[src/rtl/zxspi_target.sv]
// rtl/zxspi_target.sv - SPI target endpoint, oversampled in the clk domain, CPHA=0
//
// Purpose: receives MSB-first bytes on mosi, returns bytes on miso, and hands
//   received bytes to local logic through rx_valid/rx_ack.
// Parameter: CPOL - idle level of spi_clk.
// Optional build macro: ZXSPI_TARGET_RXFIFO_EN - 4-entry RX FIFO instead of
//   a single RX holding register.
// Ports:
//   clk, reset_L          system clock, asynchronous active-low reset
//   spi_clk, mosi         SPI clock and data from the master (asynchronous)
//   spi_cs_L              SPI chip select, active low (asynchronous)
//   miso, miso_oe         SPI data to the master and its output enable
//   tx_data, tx_load      byte for the next transfer and its write strobe
//   tx_ready              TX holding register empty
//   rx_data, rx_valid     oldest received byte and its valid flag
//   rx_ack                pops rx_data
//   overrun, ovr_clr      sticky dropped-byte flag and its clear
//   busy                  synchronized chip select active
`timescale 1ns/1ps
module zxspi_target #(
   parameter logic CPOL = 1'b0
) (
   input  logic       clk,
   input  logic       reset_L,
   input  logic       spi_clk,
   input  logic       mosi,
   input  logic       spi_cs_L,
   output logic       miso,
   output logic       miso_oe,
   input  logic [7:0] tx_data,
   input  logic       tx_load,
   output logic       tx_ready,
   output logic [7:0] rx_data,
   output logic       rx_valid,
   input  logic       rx_ack,
   output logic       overrun,
   input  logic       ovr_clr,
   output logic       busy
);

   // [0] first sync flop, [1] second sync flop, [2] edge-detect flop
   logic [2:0] sclk_sync;
   logic [1:0] mosi_sync;
   logic [2:0] cs_sync;

   logic [7:0] tx_shift;
   logic [7:0] tx_hold;
   logic       tx_full;
   logic [7:0] rx_shift;
   logic [2:0] bit_cnt;
   logic       reload_pending;

   logic       sclk_now, sclk_prev;
   logic       selected, cs_fall, cs_rise;
   logic       lead, trail;
   logic       push, drop, copy;
   logic [7:0] rx_byte;
   logic [7:0] tx_next;

   always_ff @(posedge clk or negedge reset_L) begin
      if (!reset_L) begin
         sclk_sync <= {3{CPOL}};
         mosi_sync <= 2'b00;
         cs_sync   <= 3'b111;
      end else begin
         sclk_sync <= {sclk_sync[1:0], spi_clk};
         mosi_sync <= {mosi_sync[0], mosi};
         cs_sync   <= {cs_sync[1:0], spi_cs_L};
      end
   end

   // Normalize spi_clk so that 1 means "active" regardless of CPOL.
   assign sclk_now  = sclk_sync[1] ^ CPOL;
   assign sclk_prev = sclk_sync[2] ^ CPOL;
   assign selected  = ~cs_sync[1];
   assign cs_fall   = ~cs_sync[1] &  cs_sync[2];
   assign cs_rise   =  cs_sync[1] & ~cs_sync[2];
   assign lead      = selected &  sclk_now & ~sclk_prev;
   assign trail     = selected & ~sclk_now &  sclk_prev;

   // mosi_sync[1] has the same latency as sclk_sync[1], so it is the bit
   // the master presented before this leading edge.
   assign rx_byte = {rx_shift[6:0], mosi_sync[1]};
   assign push    = lead & (bit_cnt == 3'd7);
   assign tx_next = tx_full ? tx_hold : 8'hFF;
   assign copy    = cs_fall | (trail & reload_pending);

   assign miso     = selected ? tx_shift[7] : 1'b1;
   assign miso_oe  = selected;
   assign busy     = selected;
   assign tx_ready = ~tx_full;

   always_ff @(posedge clk or negedge reset_L) begin
      if (!reset_L) begin
         tx_shift       <= 8'h00;
         rx_shift       <= 8'h00;
         bit_cnt        <= 3'd0;
         reload_pending <= 1'b0;
      end else if (cs_fall) begin
         tx_shift       <= tx_next;
         bit_cnt        <= 3'd0;
         reload_pending <= 1'b0;
      end else if (cs_rise) begin
         bit_cnt        <= 3'd0;
         reload_pending <= 1'b0;
      end else begin
         if (lead) begin
            rx_shift <= rx_byte;
            bit_cnt  <= bit_cnt + 3'd1;   // wraps 7 -> 0 at byte end
            if (bit_cnt == 3'd7)
               reload_pending <= 1'b1;
         end
         // The trailing edge right after a completed byte presents the
         // next byte's MSB instead of shifting.
         if (trail) begin
            if (reload_pending) begin
               tx_shift       <= tx_next;
               reload_pending <= 1'b0;
            end else begin
               tx_shift <= {tx_shift[6:0], 1'b1};
            end
         end
      end
   end

   // A load and a copy never meet: load needs the register empty, copy
   // only clears it when full.
   always_ff @(posedge clk or negedge reset_L) begin
      if (!reset_L) begin
         tx_hold <= 8'h00;
         tx_full <= 1'b0;
      end else if (copy && tx_full) begin
         tx_full <= 1'b0;
      end else if (tx_load && !tx_full) begin
         tx_hold <= tx_data;
         tx_full <= 1'b1;
      end
   end

`ifdef ZXSPI_TARGET_RXFIFO_EN
   logic [7:0] fifo_mem [4];
   logic [1:0] wr_ptr, rd_ptr;
   logic [2:0] count;
   logic       pop, accept;

   assign pop      = rx_ack & (count != 3'd0);
   assign accept   = push & ((count != 3'd4) | pop);
   assign drop     = push & ~accept;
   assign rx_data  = fifo_mem[rd_ptr];
   assign rx_valid = (count != 3'd0);

   always_ff @(posedge clk or negedge reset_L) begin
      if (!reset_L) begin
         for (int i = 0; i < 4; i++)
            fifo_mem[i] <= 8'h00;
         wr_ptr <= 2'd0;
         rd_ptr <= 2'd0;
         count  <= 3'd0;
      end else begin
         if (accept) begin
            fifo_mem[wr_ptr] <= rx_byte;
            wr_ptr           <= wr_ptr + 2'd1;
         end
         if (pop)
            rd_ptr <= rd_ptr + 2'd1;
         count <= count + {2'b00, accept} - {2'b00, pop};
      end
   end
`else
   logic [7:0] rx_reg;
   logic       rx_full;

   assign drop     = push & rx_full & ~rx_ack;
   assign rx_data  = rx_reg;
   assign rx_valid = rx_full;

   always_ff @(posedge clk or negedge reset_L) begin
      if (!reset_L) begin
         rx_reg  <= 8'h00;
         rx_full <= 1'b0;
      end else if (push && (!rx_full || rx_ack)) begin
         rx_reg  <= rx_byte;
         rx_full <= 1'b1;
      end else if (rx_ack) begin
         rx_full <= 1'b0;
      end
   end
`endif

   // Set wins over clear.
   always_ff @(posedge clk or negedge reset_L) begin
      if (!reset_L)
         overrun <= 1'b0;
      else if (drop)
         overrun <= 1'b1;
      else if (ovr_clr)
         overrun <= 1'b0;
   end

endmodule

[config.mk]
export PLATFORM = ihp-sg13g2
export DESIGN_NAME = zxspi_target
export DESIGN_NICKNAME = d
export VERILOG_FILES = /design/src/rtl/zxspi_target.sv
export SDC_FILE = /design/constraint.sdc
export NUM_CORES = 1
export LEC_CHECK = 0
export BUFFER_PORTS_ARGS = -buffer_cell sg13g2_buf_2
export CORE_MARGIN = 25
export CORE_UTILIZATION = 60
export DETAILED_ROUTE_END_ITERATION = 6
export HOLD_SLACK_MARGIN = 0.12
export PLACE_DENSITY = 0.86
export SETUP_SLACK_MARGIN = 0.02
export SLEW_MARGIN = 0
export SYNTH_ARGS = -nofsm -noshare
export SYNTH_HDL_FRONTEND = slang
export SYNTH_SLANG_ARGS = --single-unit
[constraint.sdc]
create_clock -name clk -period 2.8 [get_ports clk]
set_input_delay 0.42 -clock clk [delete_from_list [all_inputs] [get_ports clk]]
set_output_delay 0.42 -clock clk [all_outputs]
set_load 0.02 [all_outputs]
==> results.md <==
* Metal4 wire length at 29 um
* Bufs on Longest Clock Path at 2
* CTS H-tree depth at 3
* DR iter-0 viols at 59
* Fillers at 219
* Max Fclk at 0.783 GHz
* Sequential fraction of the synthesis area at 64.5%
* # Taps at 0
* Initial core utilization at 64.2%
* TNS Setup at 0 ns
* Slew HR at 80.6%
* Total CTS buffers at 9
* CP arrival at 0.86 ns
* Final setup vio count at 0
* Top-area cell type share of the netlist area at 64.5%
* Setup Crit Path Kind: register to output port
* Leading area contributor after synthesis: dfrbpq_1
* Total power at 1.47 mW
* Max-Cap Viols at 0
* Most common cell in the netlist: dfrbpq_1
* Die Y at 126 um
* # IOs at 30
* Syn Nets at 156
* PD cells at 375 nW/um^2
* Clock transition at the registers of the reported paths at 0.04 ns
* WHS Path Cells at 0
* Cts hold-fix bufs at 0
* Antenna viol nets, final at 0
* Fin crit share at 45.6%
* Worst Skew at 0.00507 ns
* CTS sink cnt at 46
* Critical R2R Capture: rx_data[6]
* Final nets at 202
* N_diodes at 0
* CP endpoint kind: output port
* Clock root cell: buf_4
* Largest net degree at the start of global routing at 9
* Core Box Area at 5450 sq um
* Dpl cells at 175
* Req. time, crit path at 2.38 ns
* Pins over their fanout limit at 0
* Rows at 19
* Per-cell routed wire length at 27.1 um
* Commonest cells post-synth: dfrbpq_1, mux2_1, nand2b_1, inv_1, nand2_1
* TritonCTS clock tree: built
* Hold Vio Cnt, Final at 0
* Worst R2R Path Depth at 3
* Main synth FF type: dfrbpq_1
* Residual DRC at 0
* First-pass DRT Iterations at 4
* Reg-to-Reg Start: cs_sync[1]
* Final Max Slew Viols at 0
* Final wirelength at 5.04 mm
* Area growth syn-to-layout at 12.4%
* Clock Latency Late Sink at 0.23 ns
* Routed wl Metal3 at 2.24 mm
* Tightest Hold Check Type: register to register
* Layout cell share with drive strength beyond 1 at 24.2%
* Full die area at 16000 sq um
* Hold path startpoint: sclk_sync[0]
* Top sig layer: Metal4
* GRT overflow at 0
* WL Metal2 at 2.77 mm
* Mean Syn Cell Area at 25.0 sq um
* Final std cells w/o fill at 186
* Gp weighted congestion at 0.495
* Critical path peak fanout at 8
* Syn Std Cell Area at 3490 sq um
* Synthesized flop and latch total at 46
* CTS-repair resized insts at 0
* Status: finished, final reports clean
* Ranking of synthesized cells by area: dfrbpq_1, mux2_1, nand2b_1
* R2R Setup Slk at 1.63 ns
* Hpwl dp at 3.95 mm
* First-pass GRT wire length at 8.02 mm
* Drt via density at 6.15
* Antenna violations before repair at 0
* Period minus WS final at 1.28 ns
* Die W at 126 um
* Post-CTS Setup Bufs at 0
* Vias in the first global route at 1241
* Library cells used by synthesis at 25
* Worst-margin pin slew at 0.487 ns
* Tot GR Track Use at 4.63%
* Leak at 123 nW
* VDD IR max at 4.51 mV
* Mapped Cells at 140
* Synth warn at 1
* Vias at 1144
* Worst Hold End: sclk_sync[1]
* RSZ-0062 raised after global routing: false
* # port buffers at 29
* Crit start category: register
-- placed cells by master, fill, tap and decap left out, drive strengths merged --
| master | netlist | final |
|---|---|---|
| a21oi | 1 | 1 |
| a22oi | 2 | 2 |
| and2 | 1 | 1 |
| and3 | 1 | 1 |
| buf | 5 | 49 |
| dfrbpq | 46 | 46 |
| inv | 5 | 7 |
| mux2 | 39 | 39 |
| nand2 | 6 | 6 |
| nand2b | 13 | 13 |
| nand3 | 3 | 3 |
| nand3b | 1 | 1 |
| nand4 | 1 | 1 |
| nor2 | 3 | 3 |
| nor2b | 4 | 4 |
| nor4 | 1 | 1 |
| o21ai | 4 | 4 |
| or2 | 1 | 1 |
| or3 | 2 | 2 |
| or4 | 1 | 1 |
-- flip-flops by register name, indices dropped and copies added, names as in the netlist, 2 cells and up --
name and count:
tx_hold 8, mosi_sync 2, sclk_sync 3, bit_cnt 3, rx_shift 7, tx_shift 8, rx_data 8, cs_sync 3
-- worst max path at each step --
stage	from	to	slack, ns
finish	cs_sync[1]	miso	1.52
global route	cs_sync[1]	miso	1.45
CTS	cs_sync[1]	miso	1.51
detailed placement	reset_L	tx_hold[2]	1.45
global placement	rx_ack	rx_data[2]	1.50
floorplan	cs_sync[1]	rx_data[0]	1.67
-- metrics by stage --
stage               hold WS (ns)  utilization (%)  area, sq um  setup slack [ns]
global route               0.210             72.1         3930              1.45
floorplan                  0.184                -         3490              1.67
CTS                        0.203             72.1         3930              1.51
global placement           0.187             69.5         3780              1.50
detailed placement         0.191             69.5         3780              1.45
finish                     0.200             72.1         3930              1.52
-- metal layers --
layer,up-vias,GRT usage [%]
Metal4,0,0
Metal2,523,11.7
Metal3,5,7.30
Metal1,616,-
Metal5,-,0
-- critical path: stages, from the launching register on --
cell      delay, ns
dfrbpq_1       0.27
buf_1          0.16
nand2b_1       0.09
buf_2          0.11
-- cells by family (layout without fill, tap and decap cells) --
group,after synthesis,in the layout,synth area share [%]
flip-flops,46,46,64.5
AND/OR/NAND/NOR,38,38,10.9
AO/OA/AOI/OAI,7,7,2.07
buffers and inverters,10,56,2.28
multiplexers,39,39,20.2
-- area by class of cell --
| type | instances | area (sq um) | area share [%] |
|---|---|---|---|
| flip-flops and latches | 46 | 2250 | 57.4 |
| multi-input cells | 84 | 1160 | 29.6 |
| repair buffers | 40 | 343 | 8.73 |
| clock buffers | 9 | 131 | 3.33 |
| inverters | 5 | 27.2 | 0.693 |
| clock inverters | 2 | 10.9 | 0.277 |
-- power by group --
part | total, mW | internal [mW] | switching [mW]
registers | 1.06 | 1.02 | 0.0429
logic | 0.150 | 0.0966 | 0.0536
clock network | 0.256 | 0.120 | 0.136
(Power assumes the default switching activity.)
